[src/rtl/fft16_output_reorder.sv]
// fft16_output_reorder: ping-pong bit-reversal reorder buffer for 16-point FFT output; FFT_REORDER_CONJ_EN selects conjugated (saturated) output
module fft16_output_reorder #(
  parameter int W = 8
) (
  input  logic         clk,
  input  logic         clear,
  input  logic         in_valid,
  output logic         in_ready,
  input  logic [W-1:0] in_r,
  input  logic [W-1:0] in_im,
  output logic         out_valid,
  input  logic         out_ready,
  output logic [W-1:0] out_r,
  output logic [W-1:0] out_im,
  output logic         out_last,
  output logic         overflow
);
  typedef enum logic {IDLE, READ} state_t;
  logic [2*W-1:0] mem [2][16];
  logic [1:0] full, full_set, full_clr, full_nx;
  logic [3:0] wi, ri, ri_nx;
  logic wb, rb, rb_nx, wr, wr_last, rd, rd_last;
  state_t state, state_nx;
  logic [2*W-1:0] rd_word;
  logic [W-1:0] rd_im;
  assign in_ready  = ~full[wb];
  assign wr        = in_valid & in_ready;
  assign wr_last   = wr & (wi == 4'd15);
  assign out_valid = state == READ;
  assign rd        = out_valid & out_ready;
  assign rd_last   = rd & (ri == 4'd15);
  assign full_set  = wr_last ? (wb ? 2'b10 : 2'b01) : 2'b00;
  assign full_clr  = rd_last ? (rb ? 2'b10 : 2'b01) : 2'b00;
  assign full_nx   = (full | full_set) & ~full_clr;
  // sample storage at the bit-reversed slot; contents survive reset on purpose
  always_ff @(posedge clk)
    if (wr) mem[wb][{wi[0], wi[1], wi[2], wi[3]}] <= {in_r, in_im};
  // write index, write bank, bank full flags and sticky drop flag
  always_ff @(posedge clk or posedge clear)
    if (clear) begin
      full     <= 2'b00;
      wi       <= 4'd0;
      wb       <= 1'b0;
      overflow <= 1'b0;
    end else begin
      full     <= full_nx;
      wi       <= wr ? wi + 4'd1 : wi;
      wb       <= wb ^ wr_last;
      overflow <= overflow | (in_valid & ~in_ready);
    end
  // read FSM state, read index and read bank
  always_ff @(posedge clk or posedge clear)
    if (clear) begin
      state <= IDLE;
      ri    <= 4'd0;
      rb    <= 1'b0;
    end else begin
      state <= state_nx;
      ri    <= ri_nx;
      rb    <= rb_nx;
    end
  // next read state; looking at full_nx lets a bank that completes this cycle start reading with no bubble
  always_comb begin
    state_nx = state;
    ri_nx    = ri;
    rb_nx    = rb;
    if (state == IDLE) begin
      state_nx = full_nx[rb] ? READ : IDLE;
      ri_nx    = 4'd0;
    end else if (rd) begin
      ri_nx = ri + 4'd1;
      if (rd_last) begin
        rb_nx    = ~rb;
        state_nx = full_nx[~rb] ? READ : IDLE;
      end
    end
  end
  assign rd_word = mem[rb][ri];
`ifdef FFT_REORDER_CONJ_EN
  assign rd_im = (rd_word[W-1:0] == {1'b1, {(W-1){1'b0}}}) ? {1'b0, {(W-1){1'b1}}} : (~rd_word[W-1:0] + 1'b1);
`else
  assign rd_im = rd_word[W-1:0];
`endif
  assign out_r    = out_valid ? rd_word[2*W-1:W] : '0;
  assign out_im   = out_valid ? rd_im : '0;
  assign out_last = out_valid & (ri == 4'd15);
endmodule

[config.mk]
export PLATFORM = asap7
export DESIGN_NAME = fft16_output_reorder
export DESIGN_NICKNAME = d
export VERILOG_FILES = /design/src/rtl/fft16_output_reorder.sv
export SDC_FILE = /design/constraint.sdc
export NUM_CORES = 1
export LEC_CHECK = 0
export BUFFER_PORTS_ARGS = -buffer_cell BUFx2_ASAP7_75t_R
export CAP_MARGIN = 20
export CORE_MARGIN = 1.5
export CORE_UTILIZATION = 60
export CORNER = TC
export DETAILED_ROUTE_END_ITERATION = 12
export MAX_ROUTING_LAYER = M5
export PLACE_DENSITY = 0.81
export SYNTH_ARGS = -nofsm -noshare
export SYNTH_HDL_FRONTEND = slang
export SYNTH_SLANG_ARGS = --single-unit
[constraint.sdc]
# times in ps, capacitances in fF
create_clock -name clk -period 395 [get_ports clk]
set_input_delay 39.5 -clock clk [delete_from_list [all_inputs] [get_ports clk]]
set_output_delay 39.5 -clock clk [all_outputs]
set_load 0.5 [all_outputs]
# Yosys cells after proc, flatten, opt, wreduce, memory -nomap -nowiden
# Memory sizes are Yosys's and may differ from the RTL's.
# Index checks and enable logic that the tools add are counted.
# word_totals
reg_bits,14
ram_bits,512
input_bits,20
mem_count,1
out_inout_bits,20
word_cells,62
# memory_table
name,words,width,read_ports,rd_clocked_by_memory_dff,wr,line,rtl
mem,2,256,1,0,1,19,logic [2*W-1:0] mem [2][16];
# classes
reduce_logical,2
mux,26
bitwise_logic,15
magnitude_cmp,6
n_eq_ne,3
add_sub_neg,2
# ops
operator,count
2-to-1 mux 256 bit,1
binary-select mux 16 bit (select 4 bit),1
demux 16 bit (select 4 bit),1
2-to-1 mux 16 bit,3
2-to-1 mux 8 bit,2
2-to-1 mux 1 bit,12
"greater-or-equal comparator 5 bit, second input constant",2
NOT 4 -> 5 bit,2
"adder 4 x 1 -> 4 bit, second input constant",2
"== test 4 bit, second input constant",2
2-to-1 mux 2 bit,4
2-to-1 mux 4 bit,2
AND 1 bit,6
"less-than comparator 1 x 2 -> 1 bit, second input constant",3
"less-than comparator 5 x 1 -> 1 bit, second input constant",1
AND reduction 3 bit,1
AND 2 bit,1
"!= test 2 bit, second input constant",1
NOT 1 bit,2
NOT 2 bit,1
OR 2 bit,1
logical AND 1 bit,1
OR 1 bit,1
XOR 1 bit,1

# Logic depth before layout (Yosys ltp)
# Gate-level depths: netlist of the first run.
# depth
ltp_word,14
ltp_mapped,8
mapped_depth_nobuf,6

# Worst setup path before layout of the first run
# Ideal clock, no wire load.
# synth_timing
path_type,flip-flop to flip-flop
from,register wb
to,memory mem[0][149] (netlist name)
synth_period_minus_slack_ps,313.7
path_slack_ps,81.3
required_ps,377.0
arrival_ps,295.7
setup_ps,18.0
stages_incl_launch_ff,8
n_path_buf,2
cell_sequence,DFFASRHQNx1 INVx2 AOI21x1 BUFx3 OR4x2 BUFx3 NAND2x1 OA21x2
# synth_between
elab_chain_len,6
# synth_lines
item,line,rtl
"start, declared",22,"logic wb, rb, rb_nx, wr, wr_last, rd, rd_last;"
"start signal, assigned",48,wb <= wb ^ wr_last;
2-to-1 mux 1 bit (not written as such) (2 in a row),26,assign in_ready = ~full[wb];
NOT 1 bit,26,
AND 1 bit,27,assign wr = in_valid & in_ready;
2-to-1 mux 1 bit,37,"if (wr) mem[wb][{wi[0], wi[1], wi[2], wi[3]}] <= {in_r, in_im};"
2-to-1 mux 256 bit (not written as such),37,
"end, declared",19,
# Parallel ways exist; a longest one is shown, timed or not. The select of a mux whose other input is x is not followed.

# Worst setup path after layout of the first run
# layout_timing
from,register ri[0]
to,output out_im[7]
# layout_between
elab_chain_len,5
# layout_lines
item,line,rtl
"start, declared",21,"logic [3:0] wi, ri, ri_nx;"
"start signal, assigned",59,ri <= ri_nx;
NOT 4 -> 5 bit (not written as such),78,assign rd_word = mem[rb][ri];
binary-select mux 16 bit (select 4 bit),78,
2-to-1 mux 16 bit (not written as such) (2 in a row),78,
2-to-1 mux 8 bit,85,assign out_im = out_valid ? rd_im : '0;
"end, declared",14,"output logic [W-1:0] out_im,"
# Every way passes these cells. The select of a mux whose other input is x is not followed.

==> qor.tcl, run 1 <==
set qor(netlist_instances) 2778
set qor(route.vias.total) 24317
set qor(whs_ps) 4.272
set qor(grt_util_all_layers_pct) 15.36
set qor(drt.antenna.violating_nets) 0
set qor(m4_length_microns) 964
set qor(core_area_sq_um) 595.7
set qor(multi_input_gate_area_sq_um) 178.5
set qor(critPathKind) {reg2out}
set qor(startpoint_type) {register}
set qor(fmaxAchievable_mhz) 2131
set qor(detailed_place_hpwl_microns) 4679
set qor(numCtsBuffers) 28
set qor(cp_max_fo) 29
set qor(dieArea_sq_um) 759.0
set qor(netlist_area_sq_um) 361.6
set qor(post_route_cell_area_sq_um) 377.2
set qor(power.density_cell_area_nw_per_um2) 23050
set qor(fp.dieH_microns) 27.55
set qor(yosysWarnings) 1
set qor(drc) 0
set qor(depth_of_the_worst_register_to_register_path) 7
set qor(max_slew_margin_pct) 45.72
set qor(fraction_of_final_layout_cells_sized_beyond_drive_strength_1_pct) 38.83
set qor(viasPerCell) 8.328
set qor(nNetsFinal) 2738
set qor(worst_slew_pin_slew_ps) 173.7
set qor(insertion_delay_ps) 102
set qor(slew_viol_final) 0
set qor(gp_congestion) 0.6423
set qor(cts_tree) {built}
set qor(final.setup_skew_ps) 10.73
set qor(ys_types) 32
set qor(layout_min_cycle_time_ps) 469.3
set qor(grt_overflow) 0
set qor(cts.sinks) 526
set qor(outcome) {complete, but fails checks}
set qor(critical_path_arrival_ps) 430
set qor(grt_start_max_net_pins) 66
set qor(total_power_uw) 8695
set qor(detailroute.wirelength.m3_microns) 3814
set qor(worst_slack_ps) -74.29
set qor(rr_endpoint) {mem[1][32]}
set qor(setup.worst_path.end_class) {primary output}
set qor(syn2layout_area_growth_pct) 4.306
set qor(antennaDiodeCount) 0
set qor(dominantRegCellSynth) {DFFHQNx1}
set qor(postRouteWirelength_microns) 7855
set qor(cellLeakagePower_uw) 0.3255
set qor(setup.reg_to_reg.worst_slack_ps) 22
set qor(violations) {negative setup slack}
set qor(grt_first_pass_wirelength_microns) 11680
set qor(fillerInstances) 2818
set qor(root_buffer) {BUFx8}
set qor(syn_area_per_cell_sq_um) 0.1302
set qor(setup.worst_path.end) {out_im[7]}
set qor(drtPass1Iterations) 6
set qor(grt_pass1_vias) 21384
set qor(placed_area_sq_um) 357.2
set qor(die_w_microns) 27.55
set qor(cts_htree_levels) 1
set qor(worst_setup_hold_path_clk_slew_ps) 17
set qor(post_route_m2_wirelength_microns) 2842
set qor(post-route-period-util_pct) 118.8
set qor(required_ps) 356
set qor(start_util_pct) 60.70
set qor(cap_viol_max_count) 0
set qor(setup_total_negative_slack_ps) -1124
set qor(ir_worst_vdd_v) 0.008993
set qor(wl_per_cell_microns) 2.690
set qor(placement_rows) 90
set qor(seq_area_frac_synth_pct) 42.75
set qor(report.final.hold_viol_count) 0
set qor(dr.first_iter.drc_count) 552
set qor(ys_ff_latch) 526
set qor(bufs_on_longest_clock_path) 3
set qor(hp-class) {in2reg}
set qor(pre_cts_worst_setup_slack_ps) 19.25
set qor(worstReg2RegStart) {wb}
set qor(design.portCount) 40
set qor(setup_repair_after_global_routing_missed_its_margin) {yes}
set qor(seq_area_sq_um) 154.6
set qor(count_of_buffers_from_port_buffering) 39
set qor(finalSetupViolations) 16
set qor(async_reset_ff_share_pct) 2.662
set qor(setup.worst_path.start) {ri[0]}
## cells in the mapped netlist (2+ instances only)
cell | instances | area, sq um
AND2x2 | 11 | 0.9623
AND3x1 | 20 | 1.750
AND4x1 | 2 | 0.2041
AO21x1 | 35 | 3.062
AO222x2 | 16 | 2.799
AO33x2 | 16 | 2.333
AOI21x1 | 2 | 0.2333
BUFx12f | 2 | 0.5249
BUFx2 | 170 | 12.39
BUFx3 | 71 | 6.211
BUFx4f | 4 | 0.4666
BUFx6f | 10 | 1.458
DFFASRHQNx1 | 14 | 5.307
DFFHQNx1 | 512 | 149.3
INVx1 | 172 | 7.523
INVx2 | 4 | 0.2333
NAND2x1 | 724 | 63.34
NOR2x1 | 20 | 1.750
OA211x2 | 177 | 20.65
OA21x2 | 545 | 55.62
OAI21x1 | 64 | 7.465
OR2x2 | 69 | 6.036
OR3x1 | 66 | 5.774
OR4x1 | 21 | 2.143
OR4x2 | 9 | 1.050
OR5x1 | 10 | 1.166
XNOR2x2 | 7 | 1.123
## layout by cell type (no fill, tap or decap), drive strengths merged, types with 2 or more instances in the layout
| master | Yosys | final |
|---|---|---|
| AND2 | 11 | 11 |
| AND3 | 20 | 20 |
| AND4 | 2 | 2 |
| AND5 | 2 | 2 |
| AO21 | 35 | 35 |
| AO222 | 16 | 16 |
| AO33 | 16 | 16 |
| AOI21 | 2 | 2 |
| BUF | 257 | 197 |
| DFFASRHQN | 14 | 14 |
| DFFHQN | 512 | 512 |
| INV | 176 | 185 |
| NAND2 | 724 | 724 |
| NOR2 | 20 | 20 |
| OA21 | 545 | 545 |
| OA211 | 177 | 177 |
| OAI21 | 64 | 64 |
| OR2 | 69 | 69 |
| OR3 | 66 | 66 |
| OR4 | 30 | 30 |
| OR5 | 10 | 10 |
| TIEHI | 1 | 14 |
| XNOR2 | 7 | 7 |
## worst min-delay path by stage
stage,startpoint,endpoint,slack [ps],depth (start not counted)
floorplan,clear,full[0],47,1
finish,out_ready,ri[0],4,4
global route,out_ready,ri[0],1,4
CTS,out_ready,ri[0],0.9,4
detailed placement,mem[1][35],mem[1][35],64,2
global placement,mem[0][98],mem[0][98],64,2
## cell families (layout without fill, tap and decap cells)
group,Yosys count,count (layout),synth area share [%]
compound gates,856,856,25.53
xor+xnor,7,7,0.3104
flops,526,526,42.75
buf+inv,433,382,7.967
simple gates,955,955,23.43
other cells,1,14,0.01210
## final cells by class
cell class	instances	share of cell area [%]
Tap cell	180	1.392
Timing Repair Buffer	153	4.855
Multi-Input combinational cell	1818	47.31
Inverter	176	2.103
Clock inverter	8	0.1855
Sequential cell	526	40.99
Clock buffer	44	2.965
Tie cell	14	0.1623
Timing Repair inverter	1	0.03865
## registers in the layout, indices dropped and copies added, names as in the netlist
register,flops
full,2
mem,512
out_valid,1
overflow,1
rb,1
ri,4
wb,1
wi,4
## repair_timing
action                                 in CTS  in global routing
hold buffers                                6                  0
gates cloned                                7                  9
endpoints found under the hold margin      20                  0
setup buffers                              18                  5
gates resized for setup                    61                 18
pin swaps                                  12                 13
setup endpoints to repair                  16                 16
## power breakdown
part	total, uW	internal [uW]	switching [uW]
clock network	1150	598	551
logic	4070	2310	1760
registers	3480	2900	579
## critical path, stage by stage, from the launching register on
cell and delay (ps):
DFFASRHQNx1 71, BUFx6f 34, BUFx10 34, OR2x2 29, OAI21x1 10, AO222x2 44, OA21x2 30, OA211x2 43
BUFx3 21
## per-stage QoR
stage / std cells / util [%]
final: 2920 / 63.32
after global routing: 2920 / 63.32
after CTS: 2907 / 62.91
after detailed placement: 2824 / 59.97
after global placement: 2824 / 59.97
after floorplan: 2791 / -
## metal layers
metal / vias to the layer above / GRT usage (%) / share of wire [%]
M4: 140 / 2.270 / 12
M6: 0 / - / 0
M5: 0 / 2.312 / 3.0
M3: 1637 / 24.41 / 49
M1: 9103 / - / -
M7: - / - / 0
M2: 13437 / 28.28 / 36
Power figures use the tool's default switching activity.
==> run 2: changes to the inputs <==
--- a/config.mk
+++ b/config.mk
@@ -8,11 +8,11 @@
 export BUFFER_PORTS_ARGS = -buffer_cell BUFx2_ASAP7_75t_R
 export CAP_MARGIN = 20
 export CORE_MARGIN = 1.5
-export CORE_UTILIZATION = 60
+export CORE_UTILIZATION = 35
 export CORNER = TC
 export DETAILED_ROUTE_END_ITERATION = 12
 export MAX_ROUTING_LAYER = M5
-export PLACE_DENSITY = 0.81
+export PLACE_DENSITY = 0.54
 export SYNTH_ARGS = -nofsm -noshare
 export SYNTH_HDL_FRONTEND = slang
 export SYNTH_SLANG_ARGS = --single-unit
==> run 2 against run 1 <==
The flow still finishes with violations (negative setup slack). First-iteration DRC count is 22% lower. Sequential cell count stayed put. Non-clock buffer count is 27 higher. Cell count is 4.9% higher. Largest power group unchanged. Worst hold slack better by 4.9 ps. Maximum frequency is 0.58% higher.
==> qor.tcl, run 2 (synthesis gave the netlist of run 1 again) <==
set qor(syn2layout_area_growth_pct) 7.217 ;# was 4.306%
set qor(setup.worst_path.end_class) {primary output} ;# unchanged
set qor(mostFrequentLayoutCell) {NAND2x1} ;# unchanged
set qor(total_power_uw) 8891 ;# was 8695 uW
set qor(max_slew_margin_pct) 42.50 ;# was 45.72%
set qor(design.portCount) 40 ;# unchanged
set qor(cap_viol_max_count) 0 ;# unchanged
set qor(grt_util_all_layers_pct) 10.99 ;# was 15.36%
set qor(finalSetupViolations) 16 ;# unchanged
set qor(grt_start_max_net_pins) 67 ;# was 66
set qor(worstReg2RegStart) {wb} ;# unchanged
set qor(postRouteWirelength_microns) 9022 ;# was 7855 microns
set qor(dieArea_sq_um) 1235 ;# was 759.0 sq um
set qor(rr_endpoint) {mem[1][39]} ;# was mem[1][32]
set qor(cts.sinks) 526 ;# unchanged
set qor(viasPerCell) 7.953 ;# was 8.328
set qor(post_route_m2_wirelength_microns) 3857 ;# was 2842 microns
set qor(cp_max_fo) 14 ;# was 29
set qor(setup_repair_after_global_routing_missed_its_margin) {yes} ;# unchanged
set qor(outcome) {complete, but fails checks} ;# unchanged
set qor(power.density_cell_area_nw_per_um2) 22930 ;# was 23050 nW/um^2
set qor(worst_slew_pin_slew_ps) 184.0 ;# was 173.7 ps
set qor(combPwrFrac_pct) 47.3 ;# was 46.8%
set qor(post-route-period-util_pct) 118.1 ;# was 118.8%
set qor(detailroute.wirelength.m3_microns) 4515 ;# was 3814 microns
set qor(grt_overflow) 0 ;# unchanged
set qor(final_util_pct) 37.88 ;# was 63.32%
set qor(dr.first_iter.drc_count) 431 ;# was 552
set qor(final.setup_skew_ps) 11.87 ;# was 10.73 ps
set qor(critPathKind) {reg2out} ;# unchanged
set qor(worst_slack_ps) -71.56 ;# was -74.29 ps
set qor(cellLeakagePower_uw) 0.3401 ;# was 0.3255 uW
set qor(fmaxAchievable_mhz) 2143 ;# was 2131 MHz
set qor(bufs_on_longest_clock_path) 3 ;# unchanged
set qor(pre_cts_worst_setup_slack_ps) 18.66 ;# was 19.25 ps
set qor(layout.cells.most_common_list) {NAND2x1 (718), OA21x2 (545), DFFHQNx1 (512)} ;# was NAND2x1 (722), OA21x2 (545), DFFHQNx1 (512)
set qor(hp-class) {in2reg} ;# unchanged
set qor(nNetsFinal) 2768 ;# was 2738
set qor(drt.antenna.violating_nets) 0 ;# unchanged
set qor(required_ps) 356 ;# about the same
set qor(placement_rows) 118 ;# was 90
set qor(setup.worst_path.end) {out_r[4]} ;# was out_im[7]
set qor(antennaDiodeCount) 0 ;# unchanged
set qor(setup.reg_to_reg.worst_slack_ps) 59 ;# was 22 ps
set qor(ir_worst_vdd_v) 0.007804 ;# was 0.008993 V
set qor(count_of_buffers_from_port_buffering) 39 ;# unchanged
set qor(switching_power_uw) 2939 ;# was 2893 uW
set qor(wl_per_cell_microns) 2.946 ;# was 2.690 microns
set qor(start_util_pct) 35.33 ;# was 60.70%
set qor(m4_length_microns) 501 ;# was 964 microns
set qor(root_buffer) {BUFx8} ;# unchanged
set qor(cts_tree) {built} ;# unchanged
set qor(detailed_place_hpwl_microns) 5361 ;# was 4679 microns
set qor(p_sw_share_pct) 33.06 ;# was 33.27%
set qor(startpoint_type) {register} ;# unchanged
set qor(fraction_of_final_layout_cells_sized_beyond_drive_strength_1_pct) 39.88 ;# was 38.83%
set qor(depth_of_the_worst_register_to_register_path) 7 ;# unchanged
set qor(internal_power_consumption_uw) 5951 ;# was 5802 uW
set qor(drtPass1Iterations) 4 ;# was 6
set qor(slew_viol_final) 0 ;# unchanged
set qor(insertion_delay_ps) 103 ;# was 102 ps
set qor(grt_first_pass_wirelength_microns) 13080 ;# was 11680 microns
set qor(grt_pass1_vias) 21490 ;# was 21384
set qor(worst_setup_hold_path_clk_slew_ps) 17 ;# about the same
set qor(drc) 0 ;# unchanged
set qor(holdCritStartpoint) {in_im[0]} ;# was out_ready
set qor(core_area_sq_um) 1024 ;# was 595.7 sq um
set qor(violations) {negative setup slack} ;# unchanged
set qor(layout_min_cycle_time_ps) 466.6 ;# was 469.3 ps
set qor(setup.worst_path.start) {ri[0]} ;# unchanged
set qor(numCtsBuffers) 31 ;# was 28
set qor(critical_path_arrival_ps) 427 ;# was 430 ps
set qor(largest_register_ffs) 512 ;# unchanged
set qor(share_seq_of_total_power_pct) 39.1 ;# was 40.0%
set qor(report.final.hold_viol_count) 0 ;# unchanged
set qor(whs_ps) 9.191 ;# was 4.272 ps
set qor(setup_total_negative_slack_ps) -1084 ;# was -1124 ps
set qor(cts_htree_levels) 1 ;# unchanged
set qor(fp.dieH_microns) 35.14 ;# was 27.55 microns
set qor(route.vias.total) 24352 ;# was 24317
set qor(gp_congestion) 0.6038 ;# was 0.6423
set qor(power_frac_clock_pct) 13.6 ;# was 13.2%
set qor(die_w_microns) 35.14 ;# was 27.55 microns
run 2: changes by cell type in the layout (fill, tap and decap cells not counted), sizes merged:
| cell | previous run | this run |
|---|---|---|
| BUF | 197 | 227 |
| INV | 185 | 180 |
| CKINVDC | 0 | 1 |
run 2: area by class of cell:
| class | count | area, sq um |
|---|---|---|
| Clock buffer | 47 | 12.23 |
| Tap cell | 296 | 8.631 |
| Inverter | 176 | 7.902 |
| Fill cell | 4782 | 635.9 |
| Tie cell | 14 | 0.6124 |
| Timing Repair Buffer | 180 | 24.16 |
| Multi-Input combinational cell | 1818 | 178.9 |
| Sequential cell | 526 | 154.6 |
| Clock inverter | 4 | 0.5686 |
| Timing Repair inverter | 1 | 0.08748 |
run 2: per-stage QoR:
step | std cells | cell area, sq um
global route | 3062 | 387.7
finish | 3062 | 387.7
detailed placement | 2964 | 364.6
CTS | 3053 | 385.2
global placement | 2964 | 364.6
floorplan | 2791 | 362.2
run 2: worst min path at each step:
stage                       end  slack, ps  cells past startpoint
floorplan               full[0]         47                      1
global placement        full[0]         63                      1
detailed placement      full[0]         64                      1
CTS                       ri[0]        0.5                      4
global route        mem[0][128]          4                      2
finish              mem[0][144]          9                      2
run 2: power groups by stage:
| stage | clock network [uW] | logic [uW] | registers [uW] |
|---|---|---|---|
| 2_1_floorplan | 0 | 3300 | 3470 |
| 3_3_place_gp | 0 | 3840 | 3530 |
| 3_5_place_dp | 0 | 3850 | 3530 |
| 4_1_cts | 1230 | 4140 | 3470 |
| 5_1_grt | 1270 | 4390 | 3520 |
| 6_report | 1210 | 4200 | 3470 |
run 2: timing repair:
action	in CTS	in global routing
resized for setup	81	17
endpoints found under the hold margin	21	1
hold buffers	9	1
setup buffers	14	2
setup endpoints to repair	16	17
pin swaps	16	13
gates cloned	16	6
run 2: layer usage:
metal | GRT usage (%) | part of all wire (%) | vias to the layer above
M1 | - | - | 9159
M2 | 20.59 | 43 | 14117
M3 | 17.95 | 50 | 986
M4 | 1.020 | 5.6 | 90
M5 | 1.176 | 1.6 | 0
M6 | - | 0 | 0
M7 | - | 0 | -
run 2: critical path, stage by stage, from the launching register on:
cell and delay [ps]:
DFFASRHQNx1 59, BUFx6f 29, BUFx12f 23, BUFx10 37
NAND2x1 12, AO33x2 40, OR4x1 47, OA211x2 43
BUFx2 20
==> run 3: changes to the inputs <==
--- a/config.mk
+++ b/config.mk
@@ -8,11 +8,12 @@
 export BUFFER_PORTS_ARGS = -buffer_cell BUFx2_ASAP7_75t_R
 export CAP_MARGIN = 20
 export CORE_MARGIN = 1.5
-export CORE_UTILIZATION = 35
+export CORE_UTILIZATION = 30
 export CORNER = TC
 export DETAILED_ROUTE_END_ITERATION = 12
+export GPL_TIMING_DRIVEN = 0
 export MAX_ROUTING_LAYER = M5
-export PLACE_DENSITY = 0.54
+export PLACE_DENSITY = 0.56
 export SYNTH_ARGS = -nofsm -noshare
 export SYNTH_HDL_FRONTEND = slang
 export SYNTH_SLANG_ARGS = --single-unit
==> run 3 against run 2 <==
The run still ends with negative setup slack unresolved. Highest routed layer unchanged. Clock skew rose by 0.67 ps. Critical path depth rose by 1. Utilization fell by 4.8 points. Via count rose by 10%. First-iteration DRC count rose by 26%. Total power rose by 2.0%. Die area rose by 15%.
==> qor.tcl, run 3 (synthesis gave the netlist of run 1 again) <==
set qor(max_slew_margin_pct) 65.05 ;# was 42.50%
set qor(dr.first_iter.drc_count) 545 ;# was 431
set qor(switching_power_uw) 3200 ;# was 2939 uW
set qor(root_buffer) {BUFx8} ;# unchanged
set qor(internal_power_consumption_uw) 5870 ;# was 5951 uW
set qor(detailed_place_hpwl_microns) 8609 ;# was 5361 microns
set qor(cell_type_with_the_highest_occurrence_count_on_the_critical_path) {BUFx12f}
set qor(share_seq_of_total_power_pct) 38.4 ;# was 39.1%
set qor(grt_first_pass_wirelength_microns) 16120 ;# was 13080 microns
set qor(startpoint_type) {register} ;# unchanged
set qor(violations) {negative setup slack} ;# unchanged
set qor(grt_pass1_vias) 22292 ;# was 21490
set qor(grt_util_all_layers_pct) 12.48 ;# was 10.99%
set qor(report.final.hold_viol_count) 0 ;# unchanged
set qor(syn2layout_area_growth_pct) 9.551 ;# was 7.217%
set qor(bufs_on_longest_clock_path) 3 ;# unchanged
set qor(design.portCount) 40 ;# unchanged
set qor(cts.sinks) 526 ;# unchanged
set qor(dieArea_sq_um) 1423 ;# was 1235 sq um
set qor(fillerInstances) 5645 ;# was 4782
set qor(slowest_stage) {DFFASRHQNx1} ;# unchanged
set qor(timing.critical_path.cells) {BUFx6f, BUFx12f, BUFx12f, BUFx12f, OA211x2, OA21x2, OR3x1, OA211x2, BUFx3} ;# was BUFx6f, BUFx12f, BUFx10, NAND2x1, AO33x2, OR4x1, OA211x2, BUFx2
set qor(hp-class) {in2reg} ;# unchanged
set qor(core_area_sq_um) 1198 ;# was 1024 sq um
set qor(layout_min_cycle_time_ps) 478.0 ;# was 466.6 ps
set qor(power.density_cell_area_nw_per_um2) 22890 ;# was 22930 nW/um^2
set qor(nNetsFinal) 2936 ;# was 2768
set qor(worst_setup_hold_path_clk_slew_ps) 20 ;# was 17 ps
set qor(cts_tree) {built} ;# unchanged
set qor(slew_viol_final) 0 ;# unchanged
set qor(fraction_of_final_layout_cells_sized_beyond_drive_strength_1_pct) 42.97 ;# was 39.88%
set qor(post_route_cell_area_sq_um) 396.2 ;# was 387.7 sq um
set qor(grt_start_max_net_pins) 25 ;# was 67
set qor(drt.antenna.violating_nets) 0 ;# unchanged
set qor(antennaDiodeCount) 0 ;# unchanged
set qor(setup.worst_path.end_class) {primary output} ;# unchanged
set qor(required_ps) 356 ;# about the same
set qor(max_stage_delay_ps) 61 ;# was 59 ps
set qor(drtPass1Iterations) 4 ;# unchanged
set qor(cts_htree_levels) 1 ;# unchanged
set qor(count_of_buffers_from_port_buffering) 39 ;# unchanged
set qor(post-route-period-util_pct) 121.0 ;# was 118.1%
set qor(worst_slew_pin_slew_ps) 111.8 ;# was 184.0 ps
set qor(finalSetupViolations) 17 ;# was 16
set qor(postRouteWirelength_microns) 11910 ;# was 9022 microns
set qor(placed_area_sq_um) 374.4 ;# was 364.6 sq um
set qor(ir_worst_vdd_v) 0.006157 ;# was 0.007804 V
set qor(setup_repair_after_global_routing_missed_its_margin) {yes} ;# unchanged
set qor(placement_rows) 128 ;# was 118
set qor(mostFrequentLayoutCell) {NAND2x1} ;# unchanged
set qor(layout.cells.most_common_list) {NAND2x1 (724), OA21x2 (545), DFFHQNx1 (512)} ;# was NAND2x1 (718), OA21x2 (545), DFFHQNx1 (512)
set qor(critical_path_arrival_ps) 439 ;# was 427 ps
set qor(grt_overflow) 0 ;# unchanged
set qor(final.setup_skew_ps) 12.53 ;# was 11.87 ps
set qor(p_sw_share_pct) 35.28 ;# was 33.06%
set qor(insertion_delay_ps) 106 ;# was 103 ps
set qor(setup.reg_to_reg.worst_slack_ps) 21 ;# was 59 ps
set qor(fmaxAchievable_mhz) 2092 ;# was 2143 MHz
set qor(die_w_microns) 37.72 ;# was 35.14 microns
set qor(fp.dieH_microns) 37.72 ;# was 35.14 microns
set qor(gp_congestion) 0.7445 ;# was 0.6038
set qor(viasPerCell) 8.244 ;# was 7.953
set qor(final_util_pct) 33.07 ;# was 37.88%
set qor(numCtsBuffers) 29 ;# was 31
set qor(critPathKind) {reg2out} ;# unchanged
set qor(drc) 0 ;# unchanged
set qor(wl_per_cell_microns) 3.654 ;# was 2.946 microns
set qor(cellLeakagePower_uw) 0.3466 ;# was 0.3401 uW
set qor(outcome) {complete, but fails checks} ;# unchanged
set qor(worst_slack_ps) -83.04 ;# was -71.56 ps
set qor(route.vias.total) 26874 ;# was 24352
set qor(start_util_pct) 30.18 ;# was 35.33%
set qor(combPwrFrac_pct) 48.4 ;# was 47.3%
set qor(largest_register_ffs) 512 ;# unchanged
set qor(power_frac_clock_pct) 13.2 ;# was 13.6%
set qor(cap_viol_max_count) 0 ;# unchanged
set qor(cp_max_fo) 10 ;# was 14
run 3: cell type report:
cell class | count | area, sq um | area share, %
Clock inverter | 4 | 0.6561 | 0.1656
Inverter | 176 | 7.844 | 1.980
Tap cell | 321 | 9.360 | 2.363
Clock buffer | 50 | 11.72 | 2.959
Multi-Input combinational cell | 1818 | 178.3 | 45.02
Timing Repair Buffer | 94 | 7.130 | 1.800
Sequential cell | 526 | 154.6 | 39.03
Buffer | 257 | 25.89 | 6.536
Tie cell | 14 | 0.6124 | 0.1546
run 3: power by group through the flow:
stage | sequential (uW) | combinational (uW) | clock (uW)
after global placement | 3540 | 4090 | 0
final | 3480 | 4390 | 1200
after floorplan | 3470 | 3300 | 0
after global routing | 3520 | 4510 | 1240
after CTS | 3480 | 4300 | 1200
after detailed placement | 3540 | 4100 | 0
run 3: final timing paths:
kind	startpoint	endpoint	cells past startpoint
worst max-delay path	ri[0]	out_r[1]	9
worst min-delay path	in_r[1]	mem[0][57]	4
worst max register to register	wb	mem[0][204]	7
worst min register to register	mem[1][107]	mem[1][107]	2
max in group asynchronous	clear	full[1]	6
min in group asynchronous	clear	wi[3]	5
run 3: what timing repair did:
action	4_1_cts	5_1_grt
endpoints found under the hold margin	52	0
hold buffers	48	0
setup buffers	3	3
pin swaps	7	10
gates cloned	0	1
endpoints found under the setup margin	17	17
gates resized for setup	145	22
run 3: layer usage:
layer	wire length, microns	track usage [%]	part of all wire, %	vias up
M7	0	-	0	-
M6	0	-	0	0
M5	233	1.280	2.0	0
M4	1034	1.918	8.7	162
M3	5831	19.86	49	1574
M2	4812	23.35	40	15638
M1	-	-	-	9500
run 3: critical path, delay by kind of cell (launching register included):
kind,cells,cell delay (ps)
compound gates,3,102
flops,1,61
simple gates,1,35
buf+inv,5,120
run 3: metrics by stage:
| step | total power, uW | std cells | hold WS [ps] | worst slack, ps | setup TNS [ps] |
|---|---|---|---|---|---|
| after floorplan | 6771 | 2791 | 47.11 | 81.34 | 0 |
| after global placement | 7627 | 3151 | 63.96 | -7.390 | -29.83 |
| after detailed placement | 7633 | 3151 | 63.77 | -8.551 | -34.16 |
| after CTS | 8981 | 3256 | 0.6107 | -82.24 | -1264 |
| after global routing | 9272 | 3260 | 1.733 | -88.24 | -1384 |
| final | 9070 | 3260 | 5.145 | -83.04 | -1254 |
